`src/rtl/i2s_in_receiver_if.sv`:
```
// rtl/i2s_in_receiver_if.sv - I2S input pins and PCM sample outputs of the receiver
interface i2s_in_receiver_if #(
  parameter int SAMPLE_BITS = 16
);
  logic                   i2s_sclk;
  logic                   i2s_ws;
  logic                   i2s_sdi;
  logic [SAMPLE_BITS-1:0] left_out;
  logic [SAMPLE_BITS-1:0] right_out;
  logic                   sample_valid;
  logic                   active;
  logic                   short_word;

  // master drives the I2S pins and consumes samples
  modport master (
    output i2s_sclk, i2s_ws, i2s_sdi,
    input  left_out, right_out, sample_valid, active, short_word
  );

  // slave is the receiver itself
  modport slave (
    input  i2s_sclk, i2s_ws, i2s_sdi,
    output left_out, right_out, sample_valid, active, short_word
  );
endinterface

```
`src/rtl/i2s_in_receiver.sv`:
```
// rtl/i2s_in_receiver.sv - I2S serial input to parallel L/R PCM samples in the core clock domain
module i2s_in_receiver #(
  parameter int SAMPLE_BITS = 16,
  parameter int SYNC_STAGES = 2,
  parameter int TIMEOUT     = 4096
) (
  input  logic               clk,
  input  logic               reset,
  i2s_in_receiver_if.slave   bus
);
  localparam int CW = $clog2(SAMPLE_BITS + 1);
  localparam int WW = $clog2(TIMEOUT + 1);
  localparam logic [CW-1:0] SB_W = CW'(SAMPLE_BITS);
  localparam logic [WW-1:0] TO_W = WW'(TIMEOUT);

  localparam logic [0:0] IDLE = 1'b0;
  localparam logic [0:0] RUN  = 1'b1;

  logic [SYNC_STAGES-1:0] sclk_sync_q, ws_sync_q, sdi_sync_q;
  logic                   sclk_prev_q;
  logic                   sclk_s, ws_s, sdi_s;
  logic                   sclk_rise, ws_edge;

  logic [0:0]             state_q, state_d;
  logic [SAMPLE_BITS-1:0] shift_q, shift_d, shift_n;
  logic [CW-1:0]          cnt_q, cnt_d, cnt_n;
  logic                   ws_prev_q, ws_prev_d;
  // ws_prev is only meaningful once a bit clock edge has been seen since reset/timeout
  logic                   ws_seen_q, ws_seen_d;
  logic [SAMPLE_BITS-1:0] left_hold_q, left_hold_d;
  logic [SAMPLE_BITS-1:0] left_q, left_d, right_q, right_d;
  logic                   valid_q, valid_d;
  logic                   active_q, active_d;
  logic                   short_q, short_d;
  logic [WW-1:0]          wd_q, wd_d;
  logic [SAMPLE_BITS-1:0] word;
  logic [CW-1:0]          pad;

  assign sclk_s    = sclk_sync_q[SYNC_STAGES-1];
  assign ws_s      = ws_sync_q[SYNC_STAGES-1];
  assign sdi_s     = sdi_sync_q[SYNC_STAGES-1];
  assign sclk_rise = sclk_s & ~sclk_prev_q;
  assign ws_edge   = sclk_rise & ws_seen_q & (ws_s != ws_prev_q);

  // Synchronise the asynchronous I2S pins and remember the previous synced bit clock
  always_ff @(posedge clk) begin
    if (reset) begin
      sclk_sync_q <= '0;
      ws_sync_q   <= '0;
      sdi_sync_q  <= '0;
      sclk_prev_q <= 1'b0;
    end else begin
      sclk_sync_q <= {sclk_sync_q[SYNC_STAGES-2:0], bus.i2s_sclk};
      ws_sync_q   <= {ws_sync_q[SYNC_STAGES-2:0], bus.i2s_ws};
      sdi_sync_q  <= {sdi_sync_q[SYNC_STAGES-2:0], bus.i2s_sdi};
      sclk_prev_q <= sclk_s;
    end
  end

  // Framing, word assembly, pair emission and loss-of-clock watchdog
  always_comb begin
    state_d     = state_q;
    shift_d     = shift_q;
    cnt_d       = cnt_q;
    ws_prev_d   = ws_prev_q;
    ws_seen_d   = ws_seen_q;
    left_hold_d = left_hold_q;
    left_d      = left_q;
    right_d     = right_q;
    valid_d     = 1'b0;
    active_d    = active_q;
    short_d     = short_q;
    wd_d        = wd_q;

    // bits past SAMPLE_BITS are dropped; bit count saturates
    if (cnt_q < SB_W) begin
      shift_n = {shift_q[SAMPLE_BITS-2:0], sdi_s};
      cnt_n   = cnt_q + 1'b1;
    end else begin
      shift_n = shift_q;
      cnt_n   = cnt_q;
    end
    // left-align a short word, zero filling the LSBs
    pad  = SB_W - cnt_n;
    word = shift_n << pad;

    if (sclk_rise) begin
      wd_d      = '0;
      ws_prev_d = ws_s;
      ws_seen_d = 1'b1;
      if (state_q == IDLE) begin
        if (ws_edge) begin
          state_d = RUN;
          shift_d = '0;
          cnt_d   = '0;
        end
      end else if (ws_edge) begin
        // the bit on the ws transition is the LSB of the outgoing word
        shift_d  = '0;
        cnt_d    = '0;
        active_d = 1'b1;
        if (cnt_n < SB_W) short_d = 1'b1;
        if (ws_prev_q) begin
          right_d = word;
          left_d  = left_hold_q;
          valid_d = 1'b1;
        end else begin
          left_hold_d = word;
        end
      end else begin
        shift_d = shift_n;
        cnt_d   = cnt_n;
      end
    end else if (wd_q == TO_W) begin
      state_d   = IDLE;
      active_d  = 1'b0;
      ws_seen_d = 1'b0;
    end else begin
      wd_d = wd_q + 1'b1;
    end
  end

  // State and output registers
  always_ff @(posedge clk) begin
    if (reset) begin
      state_q     <= IDLE;
      shift_q     <= '0;
      cnt_q       <= '0;
      ws_prev_q   <= 1'b0;
      ws_seen_q   <= 1'b0;
      left_hold_q <= '0;
      left_q      <= '0;
      right_q     <= '0;
      valid_q     <= 1'b0;
      active_q    <= 1'b0;
      short_q     <= 1'b0;
      wd_q        <= '0;
    end else begin
      state_q     <= state_d;
      shift_q     <= shift_d;
      cnt_q       <= cnt_d;
      ws_prev_q   <= ws_prev_d;
      ws_seen_q   <= ws_seen_d;
      left_hold_q <= left_hold_d;
      left_q      <= left_d;
      right_q     <= right_d;
      valid_q     <= valid_d;
      active_q    <= active_d;
      short_q     <= short_d;
      wd_q        <= wd_d;
    end
  end

  assign bus.left_out     = left_q;
  assign bus.right_out    = right_q;
  assign bus.sample_valid = valid_q;
  assign bus.active       = active_q;
  assign bus.short_word   = short_q;
endmodule

```
`src/flat_wrapper.sv`:
```
// flat-port wrapper written by rule: the top's interface ports become plain ports
module i2s_in_receiver_flat 
#(
  parameter int SAMPLE_BITS = 16,
  parameter int SYNC_STAGES = 2,
  parameter int TIMEOUT     = 4096
)
  (clk, reset, bus_i2s_sclk, bus_i2s_ws, bus_i2s_sdi, bus_left_out, bus_right_out, bus_sample_valid, bus_active, bus_short_word);
  i2s_in_receiver_if #(.SAMPLE_BITS(SAMPLE_BITS)) bus_i ();
  input  logic clk;
  input  logic reset;
  input wire logic [$bits(bus_i.i2s_sclk)-1:0] bus_i2s_sclk;
  input wire logic [$bits(bus_i.i2s_ws)-1:0] bus_i2s_ws;
  input wire logic [$bits(bus_i.i2s_sdi)-1:0] bus_i2s_sdi;
  output wire logic [$bits(bus_i.left_out)-1:0] bus_left_out;
  output wire logic [$bits(bus_i.right_out)-1:0] bus_right_out;
  output wire logic [$bits(bus_i.sample_valid)-1:0] bus_sample_valid;
  output wire logic [$bits(bus_i.active)-1:0] bus_active;
  output wire logic [$bits(bus_i.short_word)-1:0] bus_short_word;
  assign bus_i.i2s_sclk = bus_i2s_sclk;
  assign bus_i.i2s_ws = bus_i2s_ws;
  assign bus_i.i2s_sdi = bus_i2s_sdi;
  assign bus_left_out = bus_i.left_out;
  assign bus_right_out = bus_i.right_out;
  assign bus_sample_valid = bus_i.sample_valid;
  assign bus_active = bus_i.active;
  assign bus_short_word = bus_i.short_word;
  i2s_in_receiver #(.SAMPLE_BITS(SAMPLE_BITS), .SYNC_STAGES(SYNC_STAGES), .TIMEOUT(TIMEOUT)) u_core (.clk(clk), .reset(reset), .bus(bus_i));
endmodule
```
`config.mk`:
```
export PLATFORM = ihp-sg13g2
export DESIGN_NAME = i2s_in_receiver_flat
export DESIGN_NICKNAME = d
export VERILOG_FILES = /design/src/rtl/i2s_in_receiver_if.sv /design/src/rtl/i2s_in_receiver.sv /design/src/flat_wrapper.sv
export SDC_FILE = /design/constraint.sdc
export NUM_CORES = 1
export LEC_CHECK = 0
export BUFFER_PORTS_ARGS = -buffer_cell sg13g2_buf_1
export CAP_MARGIN = 20
export CELL_PAD_IN_SITES_DETAIL_PLACEMENT = 1
export CELL_PAD_IN_SITES_GLOBAL_PLACEMENT = 2
export CORE_MARGIN = 22
export CORE_UTILIZATION = 44
export DETAILED_ROUTE_END_ITERATION = 8
export PLACE_DENSITY = 0.85
export SLEW_MARGIN = 20
export SYNTH_ARGS = -nofsm -noshare
export SYNTH_HDL_FRONTEND = slang
export SYNTH_SLANG_ARGS = --single-unit
```
`constraint.sdc`:
```
create_clock -name clk -period 3.3 [get_ports clk]
set_input_delay 0 -clock clk [delete_from_list [all_inputs] [get_ports clk]]
set_output_delay 0 -clock clk [all_outputs]
set_load 0.005 [all_outputs]
```
* Word level (Yosys, flattened, before mapping)
Index checks and enable logic that the tools add are counted.
W data, S select, Z words.
** Operators by class
- Add/sub/neg operators :: 3
- Order comparisons :: 2
- Eq/ne operators :: 4
- Shift operators :: 1
- Mux-type cells :: 17
- Bitwise operators :: 8
- Reduce and logical (&&, ||, !) cells :: 9
** Operators with widths (number)
- $mux W16 :: 4
- $mux W5 :: 4
- $shl A16 B5 Y16 :: 1
- $add A13 B1 Y13 const B :: 1
- $eq A13 B13 Y1 const B :: 1
- $reduce_and A4 Y1 :: 3
- $lt A5 B5 Y1 const B :: 2
- $mux W1 :: 9
- $add A5 B1 Y5 const B :: 1
- $not A1 Y1 :: 5
- $sub A5 B5 Y5 const A :: 1
- $ne A2 B2 Y1 const B :: 2
- $reduce_bool A2 Y1 :: 2
- $reduce_or A4 Y1 :: 1
- $and A1 B1 Y1 :: 3
- $reduce_and A3 Y1 :: 1
- $reduce_and A2 Y1 :: 1
- $reduce_or A2 Y1 :: 1
- $ne A1 B1 Y1 :: 1
** Storage, ports and cells
- Flip-flop bits (word level) :: 95
- Bits of input ports :: 5
- Output and inout bits :: 35
- Word-level logic and storage cells :: 60

* Logic depth before layout (Yosys ltp)
Gate-level depths: netlist of run 1.
- Depth after elaboration :: 7
- Mapped depth :: 9
- Mapped depth without buffers :: 6

* Least setup slack after synthesis of run 1
Ideal clock, no wire load.
- Kind :: register to register
- Start :: reg u_core.wd_q[2]
- End :: reg u_core.wd_q[12]
- Setup time :: 0.121 ns
- Arrival time :: 1.113 ns
- Data required time :: 3.179 ns
- Path slack :: 2.066 ns
- Stages on the path, launching flop included :: 9
- Path buffers :: 2
- Period minus slack after synthesis :: 1.234 ns
- Cell sequence :: dfrbpq_1 and4_1 and3_1 buf_2 and4_1 buf_2 nand4_1 xor2_1 nor2_1
** Between the ends
- Longest elaborated chain between the ends :: 1
- Elaborated cells on any way between the ends :: 2
- Classes of those cells :: 1 x add/sub; 1 x eq/ne
** Ends and longest elaborated chain
- start, declared :: RTL line i2s_in_receiver.sv:35 : logic [WW-1:0] wd_q, wd_d;
- start signal, assigned :: RTL line i2s_in_receiver.sv:150 : wd_q <= wd_d;
- $add A13 B1 Y13 / $eq A13 B13 Y1 (equally long branches) :: RTL line i2s_in_receiver.sv:119, i2s_in_receiver.sv:114
Parallel ways exist; a longest one is shown, timed or not.
A chain may end at the register's enable or synchronous reset.

* Worst setup path in the final report of run 1
- Start :: reg u_core.cnt_q[1]
- End :: reg u_core.right_q[15], in the netlist u_core.bus.right_out[15]
** Between the ends
- Longest elaborated chain between the ends :: 4
- Elaborated cells on any way between the ends :: 6
- Classes of those cells :: 2 x add/sub; 1 x order compare; 1 x shift; 2 x mux
** Ends and longest elaborated chain
- start, declared :: RTL line i2s_in_receiver.sv:26 : logic [CW-1:0] cnt_q, cnt_d, cnt_n;
- start signal, assigned :: RTL line i2s_in_receiver.sv:141 : cnt_q <= cnt_d;
- $add A5 B1 Y5 / $lt A5 B5 Y1 (equally long branches) :: RTL line i2s_in_receiver.sv:78, i2s_in_receiver.sv:76
- $mux W5 :: RTL line i2s_in_receiver.sv:76 : if (cnt_q < SB_W) begin
- $sub A5 B5 Y5 :: RTL line i2s_in_receiver.sv:84 : pad = SB_W - cnt_n;
- $shl A16 B5 Y16 * :: RTL line i2s_in_receiver.sv:85 : word = shift_n << pad;
- end signal, assigned :: RTL line i2s_in_receiver.sv:146 : right_q <= right_d;
- end, declared :: RTL line i2s_in_receiver.sv:31 : logic [SAMPLE_BITS-1:0] left_q, left_d, right_q, right_d;
Every way passes the cells marked *; elsewhere a longest branch is shown, timed or not.

==> results of run 1 <==
[timing repair]
item / 4_1_cts / 5_1_grt
hold buffers: 4 / 0
endpoints found under the hold margin: 6 / 0
resized for setup: 0 / 0
endpoints found under the setup margin: 0 / 0
[cell usage in the layout (no fill, tap or decap), types with 8 or more instances in the layout]
cell      instances
dfrbpq_1         95
tiehi            95
buf_1            85
nand2_1          67
nor2_1           62
a21oi_1          51
o21ai_1          35
a22oi_1          25
nor2b_1          20
mux2_1           20
nor3_1           16
buf_16           16
and2_1           14
nand3_1          13
a221oi_1         12
xor2_1            8
nand2b_1          8
and3_1            8
xnor2_1           8
[metrics by stage]
step	cell area, um2	instances	hold slack [ns]	setup slack, ns
after floorplan	10100	658	0.0901	2.07
after global placement	10100	687	0.151	1.54
after detailed placement	10100	687	0.157	1.48
after CTS	11000	709	0.208	1.47
after global routing	11000	709	0.220	1.28
final	11000	709	0.229	1.44
[critical path, delay by kind of cell, from the launching register on]
kind                   cells  cell delay (ns)
and+or+nand+nor            3             0.76
AOI/OAI and AO/OA          2             0.33
DFF                        1             0.25
muxes                      1             0.22
buffers and inverters      1             0.17
[kinds of logic (layout without fill, tap and decap cells)]
| kind of cell | Yosys count | after routing | synth area share |
|---|---|---|---|
| simple gates | 232 | 232 | 0.209 |
| compound gates | 129 | 129 | 0.139 |
| flops | 95 | 95 | 0.497 |
| buf+inv | 64 | 115 | 0.0622 |
| mux | 27 | 27 | 0.0672 |
| xor+xnor | 16 | 16 | 0.0248 |
| other cells | 1 | 95 | 0.000775 |
[power groups by stage]
stage / sequential (mW) / combinational, mW / clock (mW)
global placement: 1.58 / 0.0380 / 0
global route: 1.57 / 0.0493 / 1.14
detailed placement: 1.58 / 0.0387 / 0
finish: 1.57 / 0.0430 / 1.07
floorplan: 1.58 / 0.0305 / 0
CTS: 1.57 / 0.0416 / 1.10
[final cells by class]
class | instances | area (um2)
Fill cell | 1409 | 9940
Inverter | 8 | 47.2
Clock inverter | 1 | 5.44
Sequential cell | 95 | 4650
Tie cell | 95 | 689
Multi-Input combinational cell | 404 | 4120
Timing Repair Buffer | 89 | 682
Clock buffer | 17 | 749
[registers in the layout, indices dropped and copies added (netlist names)]
register / flops
u_core.bus.left_out: 16
u_core.bus.right_out: 16
u_core.left_hold_q: 16
u_core.shift_q: 16
u_core.wd_q: 13
u_core.cnt_q: 5
u_core.sclk_sync_q: 2
u_core.sdi_sync_q: 2
u_core.ws_sync_q: 2
u_core.bus.active: 1
u_core.bus.sample_valid: 1
u_core.bus.short_word: 1
u_core.sclk_prev_q: 1
u_core.state_q: 1
u_core.ws_prev_q: 1
u_core.ws_seen_q: 1
[worst max path at each step]
stage / start / to / slack [ns] / depth (start not counted)
after floorplan: u_core.wd_q[2] / u_core.wd_q[12] / 2.07 / 8
after global placement: u_core.cnt_q[1] / u_core.bus.right_out[14] / 1.54 / 7
after detailed placement: u_core.cnt_q[1] / u_core.bus.right_out[15] / 1.48 / 7
after CTS: u_core.cnt_q[1] / u_core.bus.right_out[15] / 1.47 / 7
after global routing: u_core.cnt_q[1] / u_core.left_hold_q[15] / 1.28 / 7
final: u_core.cnt_q[1] / u_core.bus.right_out[15] / 1.44 / 7
[metal layers]
| metal | vias up | GRT usage | wire, um |
|---|---|---|---|
| Metal2 | 1904 | 0.181 | 10000 |
| Metal5 | - | 0 | 0 |
| Metal3 | 57 | 0.110 | 8110 |
| Metal1 | 2217 | - | - |
| Metal4 | 0 | 0.00125 | 376 |
[cells in the mapped netlist, types with 7 or more instances]
cell,instances,area share
nor3_1,16,0.015
dfrbpq_1,95,0.50
buf_2,12,0.012
nand3_1,13,0.013
xor2_1,8,0.012
nor2b_1,20,0.019
nand2b_1,8,0.0077
and3_1,8,0.011
o21ai_1,35,0.034
nand2_1,67,0.052
a22oi_1,25,0.029
mux4_1,7,0.028
mux2_1,20,0.039
or2_1,7,0.0068
a221oi_1,12,0.019
buf_1,36,0.028
a21oi_1,51,0.049
nor2_1,62,0.048
and2_1,14,0.014
xnor2_1,8,0.012
==> run metrics, run 1 <==
root buf cell=buf_8; WP data required=3.47 ns; Initial Util=0.448; min cycle time layout=1.86 ns; port bufs=39; Die Span Y=190 um; Tot Pwr=around 2.7 mW; arrival time worst endpoint=about 2.0 ns; clock net sink count=95; die area=0.0361 mm2; initial antenna violation count=0; largest net degree at the start of global routing=17; fin. max-slew vios=0; Setup violations, final=0; Worst R2R Path Depth=7; first-pass GRT wire length=29600 um; skew final=0.00289 ns; Top FF cell, synth=dfrbpq_1; synthesized cell area=0.00937 mm2; Worst path slowest cell=nand3_1; routed vias=roughly 4200; global route overflow=0; PD cells=245 mW/mm2; utilization after layout=0.524; relative slew slack=0.800; Initial DRC Count=171; WL final=18500 um; core area=0.0209 mm2; CP Cell Sequence=buf_1, nor2_1, nand3_1, nand2_2, mux2_1, a221oi_1, a21oi_1; r2r endpoint=u_core.bus.right_out[15]; maxcap violations=0; H-tree depth=4; Num CTS Buffers=17; WS Path Type=flop to flop; Die Width=190 um; antenna viol nets, final=0; Clock power frac=0.400; Worst Tran Pin Value=0.501 ns; NetSw=around 0.38 mW; power share of the sequential group=0.584; Hold Path Origin=bus_i2s_sdi; worst hold path type=primary input to flop; Placer Congestion=0.502; CTS tree=built; Crit path largest cell delay=0.38 ns; RSZ-0062 raised after global routing=false; crit path max fanout=8; combinational share of power=0.016; Area Growth Syn to Fin=16.9%; vias per cell=around 5.9; # rows=38; syn_area_per_cell=between 15 and 20 um2; sequential fraction of the synthesis area=0.497; hold path endpoint=u_core.sdi_sync_q[0]; final-report hold violation count=0; number of global-route vias before repair=4444; flip-flop and latch count after synthesis=between 90 and 100; Critical Path End Type=flop; outcome=finished with violations; post-CTS setup buffer count=0; Final Net Count=715; WL/cell=26.1 um; Hold Crit Depth=3; Peak VDD IR=around 4.8 mV; fraction of layout cells with a size suffix above 1=0.0367; Leakage=607 nW; setup_tns=0 ns; max-fanout violation count=1; FF-to-FF setup slack=1.44 ns; Yosys warnings=1; FMAX=0.539 GHz; Total GRT Usage=0.0709; Worst setup SP type=flop; Worst-Skew Late Latency=0.30 ns; clk slew on worst S/H paths=0.03 ns; dpl hpwl=14600 um; switching portion of total power=0.142; DRC violations left=0; CTS max path bufs=2; Netlist cell types=37; well tap count=0; Post-Syn Instances=564; violated checks=max-fanout violations; n_diodes=0; Tcrit/Tclk final=0.562; FF-to-FF Start=u_core.cnt_q[1]; Pint=2.31 mW; Top-Level Pins=40; first-pass iteration count of the detailed router=4
Power figures use the tool's default switching activity.
==> run 2, diff against run 1 <==
--- a/config.mk
+++ b/config.mk
@@ -5,14 +5,15 @@
 export SDC_FILE = /design/constraint.sdc
 export NUM_CORES = 1
 export LEC_CHECK = 0
+export ABC_AREA = 1
 export BUFFER_PORTS_ARGS = -buffer_cell sg13g2_buf_1
 export CAP_MARGIN = 20
 export CELL_PAD_IN_SITES_DETAIL_PLACEMENT = 1
 export CELL_PAD_IN_SITES_GLOBAL_PLACEMENT = 2
 export CORE_MARGIN = 22
-export CORE_UTILIZATION = 44
+export CORE_UTILIZATION = 39
 export DETAILED_ROUTE_END_ITERATION = 8
-export PLACE_DENSITY = 0.85
+export PLACE_DENSITY = 0.8
 export SLEW_MARGIN = 20
 export SYNTH_ARGS = -nofsm -noshare
 export SYNTH_HDL_FRONTEND = slang
==> constraint.sdc (replaced) <==
create_clock -name clk -period 1.9 [get_ports clk]
set_input_delay 0 -clock clk [delete_from_list [all_inputs] [get_ports clk]]
set_output_delay 0 -clock clk [all_outputs]
set_load 0.005 [all_outputs]
==> run metrics, run 2 <==
Tcrit/Tclk final=0.911; setup_tns=0 ns; Commonest cells post-synth=140 x nand2_1, 95 x dfrbpq_1, 71 x nor2_1, 69 x inv_1, 53 x a21oi_1; CTS tree=built; largest family of logic cells by synthesized area=simple AND/OR/NAND/NOR gates; XOR/XNOR Fraction of Synth Area=0.00783; Initial DRC Count=~170; area leader, netlist=dfrbpq_1; Synth area leaders=dfrbpq_1 50%, nand2_1 11%, nor2_1 5.6%; fin. max-slew vios=0; flip-flop and latch count after synthesis=95; Die Span Y=198 um; antenna viol nets, final=0; Die Width=198 um; max-fanout violation count=1; first-pass GRT wire length=29600 um; WL final=18100 um; count leader, synth=nand2_1; maxcap violations=0; Metal2 wire length=~10000 um; syn_area_per_cell=around 14 um2; crit path max fanout=8; clock net sink count=95; vias per cell=5.34; utilization after layout=0.477; Yosys warnings=1; relative slew slack=0.867; area share of and/or/nand/nor cells after synthesis=0.279; Peak VDD IR=56.2 mV; min cycle time layout=1.73 ns; final-report hold violation count=0; Post-Syn Instances=650; global route overflow=0; post-CTS setup buffer count=0; DR top layer=Metal4; port bufs=39; Num CTS Buffers=17; wire length on Metal4=212 um; top-area cell type share of the netlist area=0.502; sequential fraction of the synthesis area=0.502; Final Net Count=830; violated checks=max-fanout violations; fraction of layout cells with a size suffix above 1=0.0510; n_diodes=0; dpl hpwl=14700 um; synthesized cell area=0.00926 mm2; clk slew on worst S/H paths=0.03 ns; Top-Level Pins=40; # rows=40; WP data required=~2.1 ns; H-tree depth=4; worst hold path type=primary input to flop; WL/cell=approximately 22 um; Setup violations, final=0; area fraction in compound gates after synthesis=0.125; skew final=0.0238 ns; die area=0.0393 mm2; post-synthesis mux area share=0; Area Growth Syn to Fin=19.5%; initial antenna violation count=0; CTS max path bufs=2; outcome=finished with violations; PD cells=421 mW/mm2; Netlist cell types=31; root buf cell=buf_8; Metal3 wire length=roughly 7500 um; RSZ-0062 raised after global routing=false; core area=approximately 0.023 mm2; largest net degree at the start of global routing=17; DRC violations left=0; most common cell after layout, fill and taps aside=nand2_1; Initial Util=0.399; Worst-Skew Late Latency=0.31 ns; FMAX=0.578 GHz; Placer Congestion=0.494; most frequent cells in the layout=139 x nand2_1, 95 x dfrbpq_1, 95 x tiehi; Worst setup SP type=flop; number of global-route vias before repair=roughly 4800; Top FF cell, synth=dfrbpq_1; Worst Tran Pin Value=0.333 ns; Total GRT Usage=0.0646; Critical Path End Type=flop; Leakage=720 nW; WS Path Type=flop to flop; arrival time worst endpoint=1.91 ns; routed vias=4398; well tap count=0; first-pass iteration count of the detailed router=4
==> run 2: through the flow <==
| stage | cells | total power [mW] | hold slack (ns) | cell area, um2 | setup WS [ns] |
|---|---|---|---|---|---|
| 2_1_floorplan | 744 | 2.80 | 0.0901 | 9950 | 0.633 |
| 3_3_place_gp | 802 | 2.82 | 0.155 | 10200 | 0.207 |
| 3_5_place_dp | 802 | 2.82 | 0.157 | 10200 | 0.184 |
| 4_1_cts | 824 | 4.69 | 0.223 | 11100 | 0.179 |
| 5_1_grt | 824 | 4.80 | 0.225 | 11100 | 0.0202 |
| 6_report | 824 | 4.66 | 0.234 | 11100 | 0.170 |
==> run 2: per-layer routing <==
metal   global-route usage  vias up
Metal1                   -     2423
Metal2               0.170     1946
Metal3              0.0971       29
Metal4                   0        0
Metal5                   0        -
==> run 2: logic make-up (layout without fill, tap and decap cells) <==
kind of cell    count (synthesis)  in the layout
buf+inv                       108            188
xor+xnor                        5              5
flops                          95             95
simple gates                  318            318
other cells                     1             95
compound gates                123            123
==> run 2: critical path, cell delays in order, from the launching register on <==
cell	delay, ns
dfrbpq_1	0.29
buf_1	0.16
buf_1	0.16
buf_1	0.19
nand2_1	0.10
nor2b_1	0.10
nand2_1	0.04
nand2_1	0.11
nand2_2	0.06
nand3_1	0.11
nand2_1	0.07
nand2_1	0.05
nand2_1	0.06
nor2_1	0.04
nor2b_1	0.06
==> run 2: timing repair <==
action | CTS | global route
resized for setup | 0 | 1
setup endpoints to repair | 0 | 2
hold buffers | 4 | 0
hold endpoints to repair | 7 | 0
==> run 2: worst paths after layout <==
kind	cells after the start	from	to	slack, ns
max reg2reg	14	u_core.cnt_q[4]	u_core.left_hold_q[14]	0.17
min reg2reg	1	u_core.ws_sync_q[0]	u_core.ws_sync_q[1]	0.26
max	14	u_core.cnt_q[4]	u_core.left_hold_q[14]	0.17
min	3	bus_i2s_sclk	u_core.sclk_sync_q[0]	0.23
==> run 2: report_power, final <==
| part | total, mW | internal, mW | switching (mW) |
|---|---|---|---|
| registers | 2.72 | 2.72 | 0.00376 |
| clock network | 1.86 | 1.26 | 0.593 |
| logic | 0.0767 | 0.0210 | 0.0557 |
==> run 2: final cells by class <==
class	count	area, um2
Fill cell	1708	12200
Inverter	71	394
Clock buffer	17	749
Timing Repair Buffer	99	760
Tie cell	95	689
Sequential cell	95	4650
Clock inverter	1	5.44
Multi-Input combinational cell	446	3820
